This run uses the IHP SG13G2 PDK with a modified .lib file. The gates' delay, capacitance and power values were changed, so the results differ from those of the original IHP SG13G2. The other PDK files (.lef, .gds, wire RC) are unchanged.

<file path="src/rtl/booth2_mul_pkg.sv">
// Shared definitions for the Booth multiplier carry-propagate stage:
// default widths, FSM state encoding and a full-adder helper.
package booth2_mul_pkg;

  localparam int DEF_DATA_WD  = 64;
  localparam int DEF_SLICE_WD = 16;

  localparam int ST_W = 2;
  localparam logic [ST_W-1:0] ST_IDLE = 2'd0;
  localparam logic [ST_W-1:0] ST_ADD  = 2'd1;
  localparam logic [ST_W-1:0] ST_DONE = 2'd2;

  // One full-adder cell; returns {carry_out, sum}.
  function automatic logic [1:0] full_add(input logic a, input logic b, input logic cin);
    full_add = {(a & b) | (cin & (a ^ b)), a ^ b ^ cin};
  endfunction

endpackage

</file>
<file path="src/rtl/booth2_mul_slice_adder.sv">
// Combinational SLICE_WD-bit ripple-carry adder built from full-adder cells.
// The top time-shares one instance across all slices of the product.
module booth2_mul_slice_adder
  import booth2_mul_pkg::*;
#(
  parameter int SLICE_WD = DEF_SLICE_WD
) (
  input  logic [SLICE_WD-1:0] a_i,
  input  logic [SLICE_WD-1:0] b_i,
  input  logic                cin_i,
  output logic [SLICE_WD-1:0] sum_o,
  output logic                cout_o
);

  logic [1:0] fa_out;
  logic       ripple;

  // Ripple the carry from bit 0 upward through one full-adder cell per bit.
  always_comb begin
    sum_o  = '0;
    fa_out = '0;
    ripple = cin_i;
    for (int i = 0; i < SLICE_WD; i++) begin
      fa_out   = full_add(a_i[i], b_i[i], ripple);
      sum_o[i] = fa_out[0];
      ripple   = fa_out[1];
    end
    cout_o = ripple;
  end

endmodule

</file>
<file path="src/rtl/booth2_mul_cpa.sv">
// Final carry-propagate stage of the radix-4 Booth multiplier. Resolves the
// carry-save (sum, carry) pair into the product one slice per cycle so the
// full-width carry chain never sits on a single-cycle path.
module booth2_mul_cpa
  import booth2_mul_pkg::*;
#(
  parameter int DATA_WD  = DEF_DATA_WD,
  parameter int SLICE_WD = DEF_SLICE_WD
) (
  input  logic               clk,
  input  logic               rst,
  input  logic               val_i,
  output logic               rdy_o,
  input  logic [DATA_WD-1:0] sum_i,
  input  logic [DATA_WD-1:0] car_i,
  output logic               val_o,
  input  logic               rdy_i,
  output logic [DATA_WD-1:0] dat_o
);

  localparam int NUM_SLICE = DATA_WD / SLICE_WD;
  localparam int CNT_W     = (NUM_SLICE > 1) ? $clog2(NUM_SLICE) : 1;
  localparam logic [CNT_W-1:0] LAST_CNT = CNT_W'(NUM_SLICE - 1);

  logic [ST_W-1:0]    state_q, state_d;
  logic [CNT_W-1:0]   cnt_q,   cnt_d;
  logic               carry_q, carry_d;
  logic [DATA_WD-1:0] sum_q,   sum_d;
  logic [DATA_WD-1:0] car_q,   car_d;
  logic [DATA_WD-1:0] res_q,   res_d;
  logic [DATA_WD-1:0] dat_q,   dat_d;

  logic [SLICE_WD-1:0] sum_sl [NUM_SLICE];
  logic [SLICE_WD-1:0] car_sl [NUM_SLICE];
  logic [SLICE_WD-1:0] add_a;
  logic [SLICE_WD-1:0] add_b;
  logic [SLICE_WD-1:0] add_sum;
  logic                add_cout;
  logic [DATA_WD-1:0]  res_upd;

  // Split the latched operands into slices and merge the freshly added
  // slice into the partial result at the position selected by the counter.
  for (genvar g = 0; g < NUM_SLICE; g++) begin : g_slice
    assign sum_sl[g] = sum_q[g*SLICE_WD +: SLICE_WD];
    assign car_sl[g] = car_q[g*SLICE_WD +: SLICE_WD];
    assign res_upd[g*SLICE_WD +: SLICE_WD] =
      (cnt_q == CNT_W'(g)) ? add_sum : res_q[g*SLICE_WD +: SLICE_WD];
  end

  assign add_a = sum_sl[cnt_q];
  assign add_b = car_sl[cnt_q];

  booth2_mul_slice_adder #(
    .SLICE_WD (SLICE_WD)
  ) u_slice_adder (
    .a_i    (add_a),
    .b_i    (add_b),
    .cin_i  (carry_q),
    .sum_o  (add_sum),
    .cout_o (add_cout)
  );

  // Next-state logic: accept in IDLE, one slice per cycle in ADD, hold the
  // product in DONE until downstream takes it. The final carry is dropped,
  // so the product wraps modulo 2^DATA_WD.
  always_comb begin
    state_d = state_q;
    cnt_d   = cnt_q;
    carry_d = carry_q;
    sum_d   = sum_q;
    car_d   = car_q;
    res_d   = res_q;
    dat_d   = dat_q;
    case (state_q)
      ST_IDLE: begin
        if (val_i) begin
          sum_d   = sum_i;
          car_d   = car_i;
          res_d   = '0;
          cnt_d   = '0;
          carry_d = 1'b0;
          state_d = ST_ADD;
        end
      end
      ST_ADD: begin
        res_d   = res_upd;
        carry_d = add_cout;
        cnt_d   = cnt_q + CNT_W'(1);
        if (cnt_q == LAST_CNT) begin
          dat_d   = res_upd;
          state_d = ST_DONE;
        end
      end
      ST_DONE: begin
        if (rdy_i) begin
          state_d = ST_IDLE;
        end
      end
      default: begin
        state_d = ST_IDLE;
      end
    endcase
  end

  // State registers; reset clears everything and abandons any in-flight pair.
  always_ff @(posedge clk) begin
    if (rst) begin
      state_q <= ST_IDLE;
      cnt_q   <= '0;
      carry_q <= 1'b0;
      sum_q   <= '0;
      car_q   <= '0;
      res_q   <= '0;
      dat_q   <= '0;
    end else begin
      state_q <= state_d;
      cnt_q   <= cnt_d;
      carry_q <= carry_d;
      sum_q   <= sum_d;
      car_q   <= car_d;
      res_q   <= res_d;
      dat_q   <= dat_d;
    end
  end

  assign rdy_o = (state_q == ST_IDLE);
  assign val_o = (state_q == ST_DONE);
  assign dat_o = dat_q;

endmodule

</file>
<file path="config.mk">
export PLATFORM = ihp-sg13g2
export DESIGN_NAME = booth2_mul_cpa
export DESIGN_NICKNAME = d
export VERILOG_FILES = /design/src/rtl/booth2_mul_pkg.sv /design/src/rtl/booth2_mul_slice_adder.sv /design/src/rtl/booth2_mul_cpa.sv
export SDC_FILE = /design/constraint.sdc
export NUM_CORES = 1
export LEC_CHECK = 0
export ABC_AREA = 1
export BUFFER_PORTS_ARGS = -buffer_cell sg13g2_buf_2
export CORE_MARGIN = 20
export CORE_UTILIZATION = 38
export CTS_CLUSTER_SIZE = 4
export DETAILED_ROUTE_END_ITERATION = 10
export GPL_ROUTABILITY_DRIVEN = 0
export LIB_FILES = /design/modified/sg13g2_stdcell_typ_1p20V_25C.lib
export PLACE_DENSITY_LB_ADDON = 0.05
export SETUP_SLACK_MARGIN = 0.05
export SLEW_MARGIN = 5
export SYNTH_ARGS = -nofsm -noshare
export SYNTH_HDL_FRONTEND = slang
export SYNTH_HIERARCHICAL = 1
export SYNTH_SLANG_ARGS = --single-unit
</file>
<file path="constraint.sdc">
create_clock -name clk -period 3.3 [get_ports clk]
set_clock_uncertainty 0.05 [all_clocks]
set_input_delay 0.495 -clock clk [delete_from_list [all_inputs] [get_ports clk]]
set_output_delay 0.495 -clock clk [all_outputs]
set_load 0.005 [all_outputs]
</file>
<file path="ihp-sg13g2_excerpts/config.mk">
# Some lines of ihp-sg13g2/config.mk
# The design's config.mk overrides what is set with ?=.
export DONT_USE_CELLS += \
sg13g2_lgcp_1 \
sg13g2_sighold \
sg13g2_slgcp_1 \
sg13g2_dfrbp_2
export IO_PLACER_V ?= Metal2
export IO_PLACER_H ?= Metal3
export CORE_MARGIN ?= 17.5
export PLACE_DENSITY ?= 0.65
export MIN_ROUTING_LAYER    ?= Metal2
export MAX_ROUTING_LAYER    ?= Metal5
</file>
<file path="ihp-sg13g2_excerpts/tech.lef">
# Some lines of ihp-sg13g2/lef/sg13g2_tech.lef
LAYER Metal2
  TYPE ROUTING ;
  DIRECTION VERTICAL ;
  PITCH 0.48 ;
  WIDTH 0.20 ;
END Metal2
LAYER Metal3
  TYPE ROUTING ;
  DIRECTION HORIZONTAL ;
  PITCH 0.42 ;
  WIDTH 0.20 ;
END Metal3
LAYER Metal4
  TYPE ROUTING ;
  DIRECTION VERTICAL ;
  PITCH 0.48 ;
  WIDTH 0.20 ;
END Metal4
LAYER Metal5
  TYPE ROUTING ;
  DIRECTION HORIZONTAL ;
  PITCH 0.42 ;
  WIDTH 0.20 ;
END Metal5
# Some lines of ihp-sg13g2/lef/sg13g2_stdcell.lef
SITE CoreSite
  CLASS CORE ;
  SIZE 0.48 BY 3.78 ;
END CoreSite
</file>
<file path="ihp-sg13g2_excerpts/setRC.tcl">
# Some lines of ihp-sg13g2/setRC.tcl
# kohm/um and pF/um, for estimates until the routed wires are extracted.
set_layer_rc -layer Metal2 -resistance 2.53519E-03 -capacitance 1.69121E-04
set_layer_rc -layer Metal3 -resistance 1.54329E-03 -capacitance 1.82832E-04
set_layer_rc -layer Metal4 -resistance 6.31424E-04 -capacitance 1.66454E-04
set_layer_rc -layer Metal5 -resistance 6.84051E-04 -capacitance 8.57431E-05
set_wire_rc -signal -resistance 2.07259E-03 -capacitance 1.73072E-04
set_wire_rc -clock -resistance 2.48603E-03 -capacitance 1.44812E-04
</file>
<file path="ihp-sg13g2_excerpts/modified/cells.lib">
/* modified .lib (not the original values) */
/* Excerpt of the modified library that the flow read. Cells: for some kinds of gate, the type with
   the most instances after synthesis of the first run. Some cells of the worst setup path after
   synthesis of the first run are included. Delay tables are given for some arcs of that path, cut
   to the rows and columns near its slews and loads. Where several tables fit an arc's edges, the
   slowest sets its delay; tables that set no delay on this path are left out. The other tables are
   samples, cut to their first index points. Other cells, attributes and tables are omitted. */
/* /design/modified/sg13g2_stdcell_typ_1p20V_25C.lib (modified) */
library (sg13g2_stdcell_typ_1p20V_25C) {
  delay_model : table_lookup;
  capacitive_load_unit (1,pf);
  leakage_power_unit : "1pW";
  time_unit : "1ns";
  voltage_unit : "1V";
  input_threshold_pct_fall : 50;
  input_threshold_pct_rise : 50;
  nom_voltage : 1.2;
  output_threshold_pct_fall : 50;
  output_threshold_pct_rise : 50;
  slew_lower_threshold_pct_fall : 20;
  slew_lower_threshold_pct_rise : 20;
  slew_upper_threshold_pct_fall : 80;
  slew_upper_threshold_pct_rise : 80;
  power_lut_template (POWER_7x7ds1) {
    variable_1 : input_transition_time;
    variable_2 : total_output_net_capacitance;
  }
  lu_table_template (TIMING_DELAY_7x7ds1) {
    variable_1 : input_net_transition;
    variable_2 : total_output_net_capacitance;
  }
  power_lut_template (passive_POWER_7x1ds1) {
    variable_1 : input_transition_time;
  }
  cell (sg13g2_a21oi_2) {
    area : 14.5152;
    pin (Y) {
      direction : "output";
      function : "!((A1*A2)+B1)";
      timing () {
        related_pin : "B1";
        timing_sense : negative_unate;
        timing_type : combinational;
        when : "(A1 * !A2)";
        cell_fall (TIMING_DELAY_7x7ds1) {
          index_1 ("0.0186, 0.0966");
          index_2 ("0.001, 0.0468, 0.078");
          values ( \
            "0.0176357, 0.0650406, 0.0954967", \
            "0.0347269, 0.105589, 0.138704" \
          );
        }
      }
    }
    pin (A1) {
      direction : "input";
      capacitance : 0.00610369;
    }
    pin (A2) {
      direction : "input";
      capacitance : 0.00638429;
    }
    pin (B1) {
      direction : "input";
      capacitance : 0.00592212;
    }
  }
  cell (sg13g2_a22oi_1) {
    area : 10.8486;
    cell_leakage_power : 88.8736;
    pin (Y) {
      direction : "output";
      function : "!((A1*A2)+(B1*B2))";
      internal_power () {
        related_pin : "B2";
        rise_power (POWER_7x7ds1) {
          index_1 ("0.0186, 0.0966");
          index_2 ("0.001, 0.0234");
          values ( \
            "0.00430996, 0.00471694", \
            "0.00386891, 0.00434033" \
          );
        }
      }
    }
    pin (A1) {
      direction : "input";
      capacitance : 0.00325879;
    }
    pin (A2) {
      direction : "input";
      capacitance : 0.00325047;
    }
    pin (B1) {
      direction : "input";
      capacitance : 0.00318976;
    }
    pin (B2) {
      direction : "input";
      capacitance : 0.00316616;
    }
  }
  cell (sg13g2_and2_1) {
    area : 9.072;
    cell_leakage_power : 86.6943;
    pin (X) {
      direction : "output";
      function : "(A*B)";
      timing () {
        related_pin : "A";
        timing_sense : positive_unate;
        timing_type : combinational;
        cell_rise (TIMING_DELAY_7x7ds1) {
          index_1 ("0.0186, 0.0966");
          index_2 ("0.001, 0.0234, 0.039");
          values ( \
            "0.0643086, 0.13103, 0.173421", \
            "0.0955326, 0.163198, 0.205516" \
          );
        }
      }
    }
    pin (A) {
      direction : "input";
      capacitance : 0.00289852;
    }
    pin (B) {
      direction : "input";
      capacitance : 0.00289118;
    }
  }
  cell (sg13g2_buf_2) {
    area : 9.072;
    cell_leakage_power : 196.069;
    pin (X) {
      direction : "output";
      function : "A";
    }
    pin (A) {
      direction : "input";
      capacitance : 0.00267165;
    }
  }
  cell (sg13g2_buf_8) {
    area : 23.5872;
    pin (X) {
      direction : "output";
      function : "A";
      timing () {
        related_pin : "A";
        timing_sense : positive_unate;
        timing_type : combinational;
        cell_rise (TIMING_DELAY_7x7ds1) {
          index_1 ("0.0186, 0.0966, 0.174");
          index_2 ("0.001, 0.1872, 0.312");
          values ( \
            "0.0608987, 0.140295, 0.18811", \
            "0.10211, 0.182788, 0.23044", \
            "0.128921, 0.211739, 0.259289" \
          );
        }
      }
    }
    pin (A) {
      direction : "input";
      capacitance : 0.0087371;
    }
  }
  cell (sg13g2_dfrbpq_1) {
    area : 48.9888;
    cell_leakage_power : 342.046;
    pin (Q) {
      direction : "output";
      function : "IQ";
      timing () {
        related_pin : "CLK";
        timing_sense : non_unate;
        timing_type : rising_edge;
        cell_fall (TIMING_DELAY_7x7ds1) {
          index_1 ("0.0186, 0.0966");
          index_2 ("0.001, 0.0234");
          values ( \
            "0.106457, 0.144291", \
            "0.132407, 0.170329" \
          );
        }
      }
    }
    pin (CLK) {
      direction : "input";
      capacitance : 0.00307434;
      internal_power () {
        rise_power (passive_POWER_7x1ds1) {
          index_1 ("0.0186, 0.0966");
          values ( \
            "0.0122619, 0.0118332" \
          );
        }
      }
    }
    pin (D) {
      direction : "input";
      capacitance : 0.00157578;
    }
    pin (RESET_B) {
      direction : "input";
      capacitance : 0.00564619;
    }
    ff (IQ,IQN) {
      clear : "RESET_B'";
      clocked_on : "CLK";
      next_state : "D";
    }
  }
  cell (sg13g2_inv_1) {
    area : 5.4432;
    pin (Y) {
      direction : "output";
      function : "!(A)";
      timing () {
        related_pin : "A";
        timing_sense : negative_unate;
        timing_type : combinational;
        cell_fall (TIMING_DELAY_7x7ds1) {
          index_1 ("0.0186, 0.0966");
          index_2 ("0.001, 0.0234");
          values ( \
            "0.022071, 0.0800845", \
            "0.0440495, 0.130813" \
          );
        }
      }
    }
    pin (A) {
      direction : "input";
      capacitance : 0.0025807;
    }
  }
  cell (sg13g2_inv_2) {
    area : 7.2576;
    cell_leakage_power : 86.9096;
    pin (Y) {
      direction : "output";
      function : "!(A)";
    }
    pin (A) {
      direction : "input";
      capacitance : 0.00510739;
    }
  }
  cell (sg13g2_nand2_1) {
    area : 7.2576;
    cell_leakage_power : 101.557;
    pin (Y) {
      direction : "output";
      function : "!(A*B)";
      timing () {
        related_pin : "B";
        timing_sense : negative_unate;
        timing_type : combinational;
        cell_rise (TIMING_DELAY_7x7ds1) {
          index_1 ("0.0186, 0.0966");
          index_2 ("0.001, 0.0234");
          values ( \
            "0.0267439, 0.0911394", \
            "0.052759, 0.134808" \
          );
        }
      }
    }
    pin (A) {
      direction : "input";
      capacitance : 0.00366513;
    }
    pin (B) {
      direction : "input";
      capacitance : 0.00378221;
    }
  }
  cell (sg13g2_nor2_1) {
    area : 7.2576;
    cell_leakage_power : 48.9249;
    pin (Y) {
      direction : "output";
      function : "!(A+B)";
      internal_power () {
        related_pin : "B";
        rise_power (POWER_7x7ds1) {
          index_1 ("0.0186, 0.0966");
          index_2 ("0.001, 0.0234, 0.039");
          values ( \
            "0.00201821, 0.00239569, 0.00239796", \
            "0.00194284, 0.00216684, 0.00219893" \
          );
        }
      }
    }
    pin (A) {
      direction : "input";
      capacitance : 0.00331434;
    }
    pin (B) {
      direction : "input";
      capacitance : 0.00318178;
    }
  }
  cell (sg13g2_nor2b_2) {
    area : 12.7008;
    pin (Y) {
      direction : "output";
      function : "!(A+!B_N)";
      timing () {
        related_pin : "A";
        timing_sense : negative_unate;
        timing_type : combinational;
        cell_fall (TIMING_DELAY_7x7ds1) {
          index_1 ("0.0186, 0.0966");
          index_2 ("0.001, 0.0468, 0.078");
          values ( \
            "0.0148386, 0.0563968, 0.0830953", \
            "0.0290787, 0.0905849, 0.119455" \
          );
        }
      }
    }
    pin (A) {
      direction : "input";
      capacitance : 0.0061821;
    }
    pin (B_N) {
      direction : "input";
      capacitance : 0.00292171;
    }
  }
  cell (sg13g2_o21ai_1) {
    area : 9.072;
    cell_leakage_power : 160.833;
    pin (Y) {
      direction : "output";
      function : "!((A1+A2)*B1)";
      timing () {
        related_pin : "A1";
        timing_sense : negative_unate;
        timing_type : combinational;
        cell_rise (TIMING_DELAY_7x7ds1) {
          index_1 ("0.0186, 0.0966");
          index_2 ("0.001, 0.0234");
          values ( \
            "0.0621626, 0.207973", \
            "0.0886739, 0.23811" \
          );
        }
      }
    }
    pin (A1) {
      direction : "input";
      capacitance : 0.00384357;
    }
    pin (A2) {
      direction : "input";
      capacitance : 0.00380828;
    }
    pin (B1) {
      direction : "input";
      capacitance : 0.00365898;
    }
  }
  cell (sg13g2_or2_1) {
    area : 9.072;
    cell_leakage_power : 90.767;
    pin (X) {
      direction : "output";
      function : "(A+B)";
      timing () {
        related_pin : "A";
        timing_sense : positive_unate;
        timing_type : combinational;
        cell_rise (TIMING_DELAY_7x7ds1) {
          index_1 ("0.0186, 0.0966, 0.174");
          index_2 ("0.001, 0.0234");
          values ( \
            "0.037202, 0.0807451", \
            "0.0617301, 0.105618", \
            "0.077548, 0.12201" \
          );
        }
      }
    }
    pin (A) {
      direction : "input";
      capacitance : 0.00293781;
    }
    pin (B) {
      direction : "input";
      capacitance : 0.00273357;
    }
  }
  cell (sg13g2_tiehi) {
    area : 7.2576;
    cell_leakage_power : 59.8081;
    pin (L_HI) {
      direction : "output";
      function : "1";
    }
  }
  cell (sg13g2_xnor2_1) {
    area : 14.5152;
    pin (Y) {
      direction : "output";
      function : "!(A^B)";
      timing () {
        related_pin : "B";
        timing_sense : positive_unate;
        timing_type : combinational;
        when : "A";
        cell_fall (TIMING_DELAY_7x7ds1) {
          index_1 ("0.0186, 0.0966");
          index_2 ("0.001, 0.0234");
          values ( \
            "0.0460415, 0.104442", \
            "0.0665331, 0.126477" \
          );
        }
      }
    }
    pin (A) {
      direction : "input";
      capacitance : 0.00590288;
    }
    pin (B) {
      direction : "input";
      capacitance : 0.00534273;
    }
  }
  cell (sg13g2_xor2_1) {
    area : 14.5152;
    cell_leakage_power : 136.765;
    pin (X) {
      direction : "output";
      function : "(A^B)";
    }
    pin (A) {
      direction : "input";
      capacitance : 0.00603253;
    }
    pin (B) {
      direction : "input";
      capacitance : 0.00539239;
    }
  }
}
</file>
The following results are with the modified .lib, not the original.
**The excerpt's cells in the synthesized netlist of the first run**

Instances and area:

| cell | count | area of all instances (µm²) |
|---|---|---|
| nor2_1 | 576 | 4180.4 |
| dfrbpq_1 | 245 | 12002.3 |
| a22oi_1 | 64 | 694.3 |
| nand2_1 | 52 | 377.4 |
| buf_2 | 41 | 372.0 |
| buf_8 | 17 | 401.0 |
| xor2_1 | 16 | 232.2 |
| nor2b_2 | 16 | 203.2 |
| xnor2_1 | 15 | 217.7 |
| inv_2 | 6 | 43.5 |
| inv_1 | 5 | 27.2 |
| or2_1 | 2 | 18.1 |
| a21oi_2 | 1 | 14.5 |
| and2_1 | 1 | 9.1 |
| o21ai_1 | 1 | 9.1 |
| tiehi | 1 | 7.3 |
| types not in the excerpt (9) | 427 | 3906.4 |
| all cells | 1486 | 22715.7 |

**Cell delays on the worst setup path before layout of the first run**

Ideal clock, no wire load.

- Path kind: reg-to-reg
- Clock arrival at the launching flip-flop: 0.0000 ns

Arcs:

| cell | timing arc | edges | input transition (ns) | load (pF) | cell delay (ns) |
|---|---|---|---|---|---|
| dfrbpq_1 | CLK -> Q | rise -> fall | 0.0000 | 0.0086 | 0.1131 |
| buf_8 | A -> X | fall -> fall | 0.0250 | 0.0220 | 0.0801 |
| buf_4 | A -> X | fall -> fall | 0.0262 | 0.0309 | 0.0947 |
| nor2_2 | A -> Y | fall -> rise | 0.0418 | 0.0139 | 0.0638 |
| buf_8 | A -> X | rise -> rise | 0.0589 | 0.0315 | 0.0953 |
| buf_2 | A -> X | rise -> rise | 0.0336 | 0.0323 | 0.1214 |
| a22oi_1 | B2 -> Y | rise -> fall | 0.0830 | 0.0036 | 0.0600 |
| nand2_1 | B -> Y | fall -> rise | 0.0621 | 0.0054 | 0.0559 |
| inv_1 | A -> Y | rise -> fall | 0.0441 | 0.0031 | 0.0356 |
| nor2b_1 | A -> Y | fall -> rise | 0.0236 | 0.0093 | 0.0640 |
| a21oi_2 | B1 -> Y | rise -> fall | 0.0706 | 0.0084 | 0.0392 |
| nor2b_1 | A -> Y | fall -> rise | 0.0413 | 0.0064 | 0.0552 |
| [... 20 more ...] | - | - | - | - | - |
| nor2b_2 | A -> Y | rise -> fall | 0.0529 | 0.0084 | 0.0293 |
| nor2b_1 | A -> Y | fall -> rise | 0.0232 | 0.0064 | 0.0507 |
| nor2b_2 | A -> Y | rise -> fall | 0.0529 | 0.0113 | 0.0324 |
| nor2b_2 | A -> Y | fall -> rise | 0.0264 | 0.0064 | 0.0362 |
| nor2b_2 | A -> Y | rise -> fall | 0.0339 | 0.0084 | 0.0250 |
| nor2b_1 | A -> Y | fall -> rise | 0.0232 | 0.0064 | 0.0507 |
| nor2b_2 | A -> Y | rise -> fall | 0.0529 | 0.0084 | 0.0293 |
| xnor2_1 | B -> Y | fall -> fall | 0.0232 | 0.0130 | 0.0787 |
| nor3_1 | B -> Y | fall -> rise | 0.0621 | 0.0066 | 0.1001 |
| nor3_1 | B -> Y | rise -> fall | 0.0933 | 0.0031 | 0.0449 |
| nor2_1 | B -> Y | fall -> rise | 0.0376 | 0.0033 | 0.0405 |
| nor2_1 | B -> Y | rise -> fall | 0.0364 | 0.0016 | 0.0210 |

- Arrival: 2.2018 ns
- Required time: 3.1662 ns
- Setup slack: 0.9644 ns

The following results are with the modified .lib, not the original.
==> results.md, run 1 <==
- DR WL/cell: between 20 and 30 µm
- Via/cell ratio: 5.279
- WP data required: 3.59 ns
- Fmax: 0.3487 GHz
- Worst rel slew slack: 88.01%
- Antenna violations before repair: 0
- First-pass GRT wire length: roughly 81000 µm
- Avg Cell Area, Syn: 15.29 µm²
- Non-Filler Instances: 2051
- Reg2reg setup slack: 0.43 ns
- VDD IR max: about 4.1 mV
- Switching Share: between 10% and 20%
- Drt drc: 0
- Combinational power share: approximately 7.8%
- Filler cells: between 3000 and 4000
- Multi-input logic area: 9339 µm²
- Final Util: around 51%
- Vias in the first global route: 11700
- Num CTS Buffers: between 70 and 80
- Synth Cell Area: 22720 µm²
- RSZ-0062 raised after global routing: no
- Final setup fails: 0
- Area growth syn-to-layout: 31.14%
- Ys Warns: 4
- Setup TNS: 0 ns
- Storage cell area: between 10000 and 15000 µm²
- Final hold slack: 0.1614 ns
- Post-layout net count: 2181
- Initial Utilization: 39.05%
- H-tree levels: 4
- IO Pins: 198
- CP dominant cell by count: nor2b_2
- Core Rows: 63
- Most frequent cells after synthesis: nor2_1 (576), nor3_1 (287), dfrbpq_1 (245), nor2b_1 (65), a22oi_1 (64)
- Aggregate global routing overflow: 0
- Finished layout cell area: 29790 µm²
- Area of placed instances: roughly 26000 µm²
- Startpoint Class: register
- Core area: 58180 µm²
- Vias after detailed routing: between 10000 and 15000
- Crit Path Class: reg -> reg
- Slew Viols, Final: 0
- All-Layer GR Usage: 8.661%
- I/O Buffers: 197
- Failing checks: fanout limit
- Die Area: 80950 µm²
- Clock latency on the worst-skew pair: 0.43 ns
- Power per cell area: 333.4 nW/µm²
- Status: finished with violations
- Height of the die: 284.5 µm
- Clock Pin Slew Worst Setup and Hold Paths: 0.02 ns
- Main synth FF type: dfrbpq_1
- Final hold viol count: 0
- Synth top area share: 52.84%
- Most frequent cell after synthesis: nor2_1
- Switching power of the nets: 1.883 mW
- Pre-CTS setup slack: 0.4670 ns
- Synthesized flop and latch total: 245
- WL final: between 50000 and 60000 µm
- Worst-path maximum fanout: 8
- Yosys top cell by area: dfrbpq_1
- Root Buffer: buf_8
- Final ANT Viol Nets: 0
- Share of cells above drive strength 1: 15.75%
- Post_cts resized: 0
- 1st-pass router iterations: 4
- Hold Path Class: reg -> reg
- Pins over their fanout limit: 1
- Max-Cap Viols: 0
- Clk buf depth: 3
- Final period util: between 80% and 90%
- HPWL after detailed placement: 42540 µm
- Cell Int Power: 8.047 mW
- Synth Instances: 1486
- Worst slew pin tran: 0.3005 ns
- Total power: slightly below 10 mW
- Cells after DPL: 1968
- Tapcells: 0
- Largest net degree at the start of global routing: 17
- CP max-delay cell: buf_1
- Final worst slack: approximately 0.43 ns
- Crit path capture type: register
- Part of the power in registers: 47.7%
- # diodes: 0
- Number of clock sinks: 245
- Worst Path Arrival: 3.16 ns
- Die width: around 280 µm
- Pleak: 1911 nW
- Synth area leaders: dfrbpq_1 (53%), nor2_1 (18%), nor3_1 (11%), a22oi_1 (3.1%), nor2b_1 (2.6%)
- Hold buffers post-CTS: 0
- CP max stage delay: 0.20 ns
- Post-CTS Setup Repair Bufs: 0
- TritonCTS clock tree: built
- Minimum clock period: 2.868 ns
- Sequential-to-total area share from yosys stat: 52.84%
- Clock share of power: 44.5%
- Netlist cell types: 25
- Drt first-iter violations: between 400 and 500
==> worst paths after layout <==
| check | end | start | depth (start not counted) |
|---|---|---|---|
| worst max-delay path | dat_o[47] | cnt_q[1] | 42 |
| worst min-delay path | dat_o[50] | dat_o[50] | 2 |
| worst max register to register | dat_o[47] | cnt_q[1] | 42 |
| worst min register to register | dat_o[50] | dat_o[50] | 2 |
==> power groups by stage <==
stage	logic, mW	registers (mW)	clock network [mW]
2_1_floorplan	0.526	4.74	0
3_3_place_gp	0.769	4.77	0
3_5_place_dp	0.774	4.77	0
4_1_cts	0.776	4.74	4.46
5_1_grt	0.872	4.75	4.60
6_report	0.773	4.74	4.42
==> worst max-delay path, delay by kind of cell, from the launching register on <==
| family | cells | cell delay (ns) |
|---|---|---|
| flip-flops | 1 | 0.15 |
| AND/OR/NAND/NOR | 35 | 1.73 |
| AO/OA/AOI/OAI | 2 | 0.14 |
| buffers and inverters | 4 | 0.56 |
| XOR/XNOR | 1 | 0.13 |
==> layout make-up <==
type / count / area share, %
tie cells: 245 / 5.968
clock buffers: 82 / 12.29
multi-input cells: 1114 / 31.35
repair buffers: 352 / 9.811
inverters: 12 / 0.2741
flip-flops and latches: 245 / 40.29
clock inverters: 1 / 0.02436
==> cells by family (layout without fill, tap and decap cells) <==
logic type | count (synthesis) | in the layout | share of synthesized area (%)
buffers and inverters | 126 | 447 | 6.031
AOI/OAI and AO/OA | 70 | 70 | 3.320
xor gates and xnor gates | 31 | 31 | 1.981
other | 1 | 245 | 0.03195
and+or+nand+nor | 1013 | 1013 | 35.80
DFF | 245 | 245 | 52.84
==> cells in the final DEF, fill, tap and decap left out <==
cell type and count:
a21oi_2 1, a21oi_1 4, xor2_1 16, xnor2_1 15, nor3_1 287, tiehi 245
nand2b_1 1, nor2_2 12, buf_8 1, buf_1 149, dfrbpq_1 245, o21ai_1 1
inv_2 7, or2_1 2, buf_2 204, buf_16 80, nor2_1 576, nor2b_2 16
inv_4 1, nor2b_1 65, nand2_1 52, nand2_2 1, and2_1 1, a22oi_1 64
inv_1 5
==> per-layer routing <==
| layer | track usage, % | wire length [µm] | up-vias |
|---|---|---|---|
| Metal1 | - | - | 5933 |
| Metal2 | 20.80 | 28220 | 4807 |
| Metal3 | 14.41 | 24470 | 85 |
| Metal4 | 0.08006 | 635 | 2 |
| Metal5 | 0 | 49 | - |
==> sequential cells by signal, indices dropped and copies added (netlist names) <==
register	count
cnt_q	2
state_q	2
res_q	48
sum_q	64
carry_q	1
dat_o	64
car_q	64
Power figures use the tool's default switching activity.
==> inputs of run 2 (changes only) <==
- BUFFER_PORTS_ARGS: -buffer_cell sg13g2_buf_2 -> -buffer_cell sg13g2_buf_1
The following results are with the modified .lib, not the original.
==> run 2 against run 1 <==
Maximum frequency rose by 2.3%; critical path depth down 2; critical endpoint is now res_q[15]; highest routed layer unchanged; the run still ends with fanout limit unresolved; clock-buffer cell count did not move; via count down 0.38%; register-to-register slack better by 0.07 ns; utilization is 0.65 points lower; flip-flop and latch count is the same.
==> results.md, run 2 (synthesis gave the netlist of run 1 again) <==
- Final ANT Viol Nets: 0 (unchanged)
- Post-layout net count: 2179 (was 2181)
- Drt drc: 0 (unchanged)
- Pins over their fanout limit: 1 (unchanged)
- VDD IR max: 3.569 mV (was 4.108 mV)
- Hold buffers post-CTS: 0 (unchanged)
- Status: finished with violations (unchanged)
- Antenna violations before repair: 0 (unchanged)
- Area growth syn-to-layout: 29.49% (was 31.14%)
- CP dominant cell by count: nor2b_2 (unchanged)
- Reg-to-reg critical path startpoint: cnt_q[0] (was cnt_q[1])
- Power per cell area: 337.3 nW/µm² (was 333.4 nW/µm²)
- Final hold viol count: 0 (unchanged)
- Clock Pin Slew Worst Setup and Hold Paths: 0.02 ns (about the same)
- Pleak: 1934 nW (was 1911 nW)
- Die width: 284.5 µm (unchanged)
- Reg2reg setup slack: 0.50 ns (was 0.43 ns)
- Crit path capture type: register (unchanged)
- Final setup fails: 0 (unchanged)
- All-Layer GR Usage: 8.686% (was 8.661%)
- CP max-delay cell: buf_1 (unchanged)
- R2R depth: 40 (was 42)
- Stages on the worst setup path: 40 (was 42)
- HPWL after detailed placement: 42350 µm (was 42540 µm)
- Reg2reg end: res_q[15] (was dat_o[47])
- Minimum clock period: 2.803 ns (was 2.868 ns)
- Final period util: 84.92% (was 86.90%)
- Startpoint Class: register (unchanged)
- Worst slew pin tran: 0.4247 ns (was 0.3005 ns)
- Worst-path maximum fanout: 8 (unchanged)
- Hold Path Class: in -> reg (was reg -> reg)
- Crit Path Class: reg -> reg (unchanged)
- Post-CTS Setup Repair Bufs: 0 (unchanged)
- First-pass GRT wire length: 80980 µm (was 80660 µm)
- CP endpoint: res_q[15] (was dat_o[47])
- Core area: 58180 µm² (unchanged)
- # diodes: 0 (unchanged)
- Share of cells above drive strength 1: 6.052% (was 15.75%)
- Tapcells: 0 (unchanged)
- Clock latency on the worst-skew pair: 0.44 ns (was 0.43 ns)
- Number of clock sinks: 245 (unchanged)
- Critical path buffers and inverters: 3 (was 4)
- Worst Path Arrival: 3.11 ns (was 3.16 ns)
- Max-Cap Viols: 0 (unchanged)
- Vias in the first global route: 11710 (was 11700)
- Height of the die: 284.5 µm (unchanged)
- Aggregate global routing overflow: 0 (unchanged)
- Via/cell ratio: 5.264 (was 5.279)
- Worst rel slew slack: 83.06% (was 88.01%)
- Num CTS Buffers: 79 (unchanged)
- WL final: 53390 µm (was 53370 µm)
- Setup TNS: 0 ns (unchanged)
- TritonCTS clock tree: built (unchanged)
- H-tree levels: 4 (unchanged)
- Initial Utilization: 39.05% (unchanged)
- WP data required: 3.60 ns (was 3.59 ns)
- Clk buf depth: 3 (unchanged)
- Commonest non-fill, non-tap cells in the layout: nor2_1 (576), buf_1 (346), nor3_1 (287) (was nor2_1 (576), nor3_1 (287), dfrbpq_1 (245), tiehi (245), buf_2 (204))
- Vias after detailed routing: 10790 (was 10830)
- Failing checks: fanout limit (unchanged)
- Root Buffer: buf_8 (unchanged)
- CP max stage delay: 0.22 ns (was 0.20 ns)
- 1st-pass router iterations: 4 (unchanged)
- Core Rows: 63 (unchanged)
- Die Area: 80950 µm² (unchanged)
- Final hold slack: 0.1575 ns (was 0.1614 ns)
- Fmax: 0.3568 GHz (was 0.3487 GHz)
- Worst setup path start: cnt_q[0] (was cnt_q[1])
- Slew Viols, Final: 0 (unchanged)
- Drt first-iter violations: 361 (was 425)
- Post_cts resized: 0 (unchanged)
- Most common cell after layout, fill and taps aside: nor2_1 (unchanged)
- IO Pins: 198 (unchanged)
- I/O Buffers: 197 (unchanged)
- Critical path's top delay family: simple AND/OR/NAND/NOR gates (unchanged)
- RSZ-0062 raised after global routing: no (unchanged)
- DR WL/cell: 26.06 µm (was 26.02 µm)
- Largest net degree at the start of global routing: 17 (unchanged)
-- run 2: changes by cell type in the layout (fill, tap and decap cells not counted), sizes merged --
| cell | before | now |
|---|---|---|
| buf | 434 | 432 |
-- run 2: layer usage --
| layer | GRT usage (%) | wire, µm |
|---|---|---|
| Metal5 | 0 | 45 |
| Metal2 | 21.09 | 28680 |
| Metal4 | 0.06939 | 569 |
| Metal3 | 14.28 | 24100 |
-- run 2: worst register-to-register path: cells and delay by family (launching register included) --
| family | cells | stage delay (ns) |
|---|---|---|
| and+or+nand+nor | 34 | 1.65 |
| buffers and inverters | 3 | 0.48 |
| xor gates and xnor gates | 2 | 0.23 |
| DFF | 1 | 0.18 |
| AOI/OAI and AO/OA | 1 | 0.09 |
-- run 2: final cells by class --
class                   instances  area (µm²)
flip-flops and latches        245       12000
clock buffers                  82        3661
clock inverters                 1       7.258
inverters                      12       81.65
tie cells                     245        1778
fillers                      3437       28770
multi-input cells            1114        9339
repair buffers                350        2547
-- run 2: stage by stage --
step / util (%) / setup WS (ns) / instances / instance area (µm²) / power [mW]
global placement: 44.25 / 0.5941 / 1966 / 25750 / 5.529
finish: 50.56 / 0.4975 / 2049 / 29420 / 9.922
CTS: 50.56 / 0.4783 / 2049 / 29420 / 9.971
floorplan: - / 0.9644 / 1730 / 24490 / 5.270
detailed placement: 44.25 / 0.5136 / 1966 / 25750 / 5.532
global route: 50.56 / 0.2205 / 2049 / 29420 / 10.21
-- run 2: worst min path at each step --
| stage | from | end | slack (ns) | depth (start not counted) |
|---|---|---|---|---|
| floorplan | car_q[16] | car_q[16] | 0.15 | 2 |
| global placement | dat_o[61] | dat_o[61] | 0.16 | 2 |
| detailed placement | dat_o[40] | dat_o[40] | 0.16 | 2 |
| CTS | sum_i[38] | sum_q[38] | 0.12 | 3 |
| global route | sum_i[38] | sum_q[38] | 0.1 | 3 |
| finish | sum_i[38] | sum_q[38] | 0.16 | 3 |
-- run 2: power by group --
part	switching [mW]	internal (mW)
logic	0.519	0.242
clock network	1.31	3.11
registers	0.0589	4.68
total	1.89	8.03
==> inputs of run 3 (changes only) <==
- clock period: 3.3 -> 2.5 ns (I/O delays scaled with it)
The following results are with the modified .lib, not the original.
==> run 3 against run 2 <==
The flow still finishes with violations (fanout limit); critical path depth is the same; routed wire length increased by 1.1%; cell count rose by 1.5%; critical endpoint is now dat_o[31].
==> results.md, run 3 (synthesis gave the netlist of run 1 again) <==
- Status: finished with violations (unchanged)
- Failing checks: fanout limit (unchanged)
- R2R depth: 40 (unchanged)
- Max-Cap Viols: 0 (unchanged)
- Final hold viol count: 0 (unchanged)
- H-tree levels: 4 (unchanged)
- IO Pins: 198 (unchanged)
- WP data required: 2.80 ns (was 3.60 ns)
- Total power: 13.15 mW (was 9.922 mW)
- Final period util: 90.85% (was 84.92%)
- CP dominant cell by count: nor2b_2 (unchanged)
- Vias in the first global route: 11680 (was 11710)
- Metal4 Wirelength: 489 µm (was 569 µm)
- First-pass GRT wire length: 81500 µm (was 80980 µm)
- Clock latency on the worst-skew pair: 0.43 ns (was 0.44 ns)
- Number of clock sinks: 245 (unchanged)
- CP max-delay cell: dfrbpq_2 (was buf_1)
- Antenna violations before repair: 0 (unchanged)
- Crit Path Class: reg -> reg (unchanged)
- Non-Filler Instances: 2079 (was 2049)
- Reg2reg setup slack: 0.23 ns (was 0.50 ns)
- Drt first-iter violations: 382 (was 361)
- TritonCTS clock tree: built (unchanged)
- 1st-pass router iterations: 4 (unchanged)
- # diodes: 0 (unchanged)
- Hold Path Class: in -> reg (unchanged)
- Core area: 58180 µm² (unchanged)
- Reg2reg end: dat_o[31] (was res_q[15])
- Hold Path Depth: 3 (unchanged)
- DR WL/cell: 25.96 µm (was 26.06 µm)
- Tapcells: 0 (unchanged)
- All-Layer GR Usage: 8.763% (was 8.686%)
- Clock Pin Slew Worst Setup and Hold Paths: 0.02 ns (about the same)
- WL final: 53980 µm (was 53390 µm)
- Slew Viols, Final: 0 (unchanged)
- Post-layout net count: 2209 (was 2179)
- I/O Buffers: 197 (unchanged)
- HP Start: car_i[27] (was sum_i[38])
- Worst-path maximum fanout: 7 (was 8)
- Worst rel slew slack: 87.51% (was 83.06%)
- Height of the die: 284.5 µm (unchanged)
- Root Buffer: buf_8 (unchanged)
- Num CTS Buffers: 79 (unchanged)
- Clk buf depth: 3 (unchanged)
- Setup TNS: 0 ns (unchanged)
- Initial Utilization: 39.05% (unchanged)
- Final setup fails: 0 (unchanged)
- Minimum clock period: 2.271 ns (was 2.803 ns)
- Power per cell area: 441.3 nW/µm² (was 337.3 nW/µm²)
- Worst Hold Path EP: car_q[27] (was sum_q[38])
- Final ANT Viol Nets: 0 (unchanged)
- Commonest non-fill, non-tap cells in the layout: nor2_1 (576), buf_1 (370), nor3_1 (283) (was nor2_1 (576), buf_1 (346), nor3_1 (287))
- CP max stage delay: 0.16 ns (was 0.22 ns)
- Worst slew pin tran: 0.3133 ns (was 0.4247 ns)
- Largest net degree at the start of global routing: 17 (unchanged)
- Die Area: 80950 µm² (unchanged)
- Die width: 284.5 µm (unchanged)
- Reg-to-reg critical path startpoint: cnt_q[0] (unchanged)
- Pins over their fanout limit: 1 (unchanged)
- Pleak: 1906 nW (was 1934 nW)
- Core Rows: 63 (unchanged)
- Share of cells above drive strength 1: 6.975% (was 6.052%)
- HPWL after detailed placement: 43010 µm (was 42350 µm)
- Cells after DPL: 1981 (was 1966)
- Fmax: 0.4403 GHz (was 0.3568 GHz)
- Crit path capture type: register (unchanged)
- Drt drc: 0 (unchanged)
- Aggregate global routing overflow: 0 (unchanged)
- Startpoint Class: register (unchanged)
- Via/cell ratio: 5.253 (was 5.264)
- WL Metal3: 24250 µm (was 24100 µm)
- Most common cell after layout, fill and taps aside: nor2_1 (unchanged)
- Area growth syn-to-layout: 31.12% (was 29.49%)
- Final Util: 51.20% (was 50.56%)
- RSZ-0062 raised after global routing: no (unchanged)
- VDD IR max: 8.305 mV (was 3.569 mV)
- DRT Metal2 WL: 29240 µm (was 28680 µm)
- Vias after detailed routing: 10920 (was 10790)
- Worst Path Arrival: 2.57 ns (was 3.11 ns)
[run 3: cell types whose count changed in the layout (fill, tap and decap cells not counted), moves of 2 or more]
cell / previous run / this run
nor3_2: 0 / 4
nor2b_2: 16 / 24
dfrbpq_2: 0 / 2
nor2b_1: 65 / 57
dfrbpq_1: 245 / 243
buf_1: 346 / 370
buf_8: 1 / 6
nor3_1: 287 / 283
[run 3: metrics by stage]
stage          hold WS (ns)  instance area [µm²]  setup slack (ns)
2_1_floorplan        0.1512                24490            0.1644
3_3_place_gp         0.1578                25890            0.1037
3_5_place_dp         0.1585                25890           0.02676
4_1_cts           0.0007066                29620           0.06873
5_1_grt            0.006928                29790           0.03115
6_report            0.04028                29790            0.2289
[run 3: where the power goes]
| part | internal (mW) | total (mW) | switching [mW] |
|---|---|---|---|
| clock | 4.11 | 5.84 | 1.73 |
| combinational | 0.352 | 1.04 | 0.691 |
| sequential | 6.17 | 6.26 | 0.0874 |
[run 3: area by class of cell]
type / instances / area [µm²]
fillers: 3476 / 28390
flip-flops and latches: 245 / 12010
multi-input cells: 1114 / 9400
clock buffers: 82 / 3661
repair buffers: 380 / 2854
tie cells: 245 / 1778
inverters: 12 / 81.65
clock inverters: 1 / 7.258
[run 3: worst max-delay path by stage]
stage               cells after the start   endpoint      from  slack (ns)
floorplan                              43  res_q[31]  cnt_q[1]        0.16
global placement                       37  res_q[47]  cnt_q[1]        0.10
detailed placement                     37  res_q[47]  cnt_q[1]        0.03
CTS                                    37  res_q[47]  cnt_q[1]        0.07
global route                           41  res_q[15]  cnt_q[0]        0.03
finish                                 40  dat_o[31]  cnt_q[0]        0.23
[run 3: metal layers]
metal	GRT usage, %	share of wire (%)	vias up
Metal1	-	-	5998
Metal2	21.47	54	4830
Metal3	14.31	45	93
Metal4	0	0.91	0
Metal5	0	0	-
[run 3: repair_timing]
item / 4_1_cts / 5_1_grt
hold buffers: 0 / 0
resized for setup: 3 / 19
pin swaps: 3 / 8
setup endpoints to repair: 6 / 21
setup buffers: 6 / 9
[run 3: worst max-delay path: cells and delay by family (launching register included)]
family / cells / cell delay, ns
compound gates: 1 / 0.07
xor+xnor: 2 / 0.12
buf+inv: 3 / 0.28
flops: 1 / 0.16
simple gates: 34 / 1.54
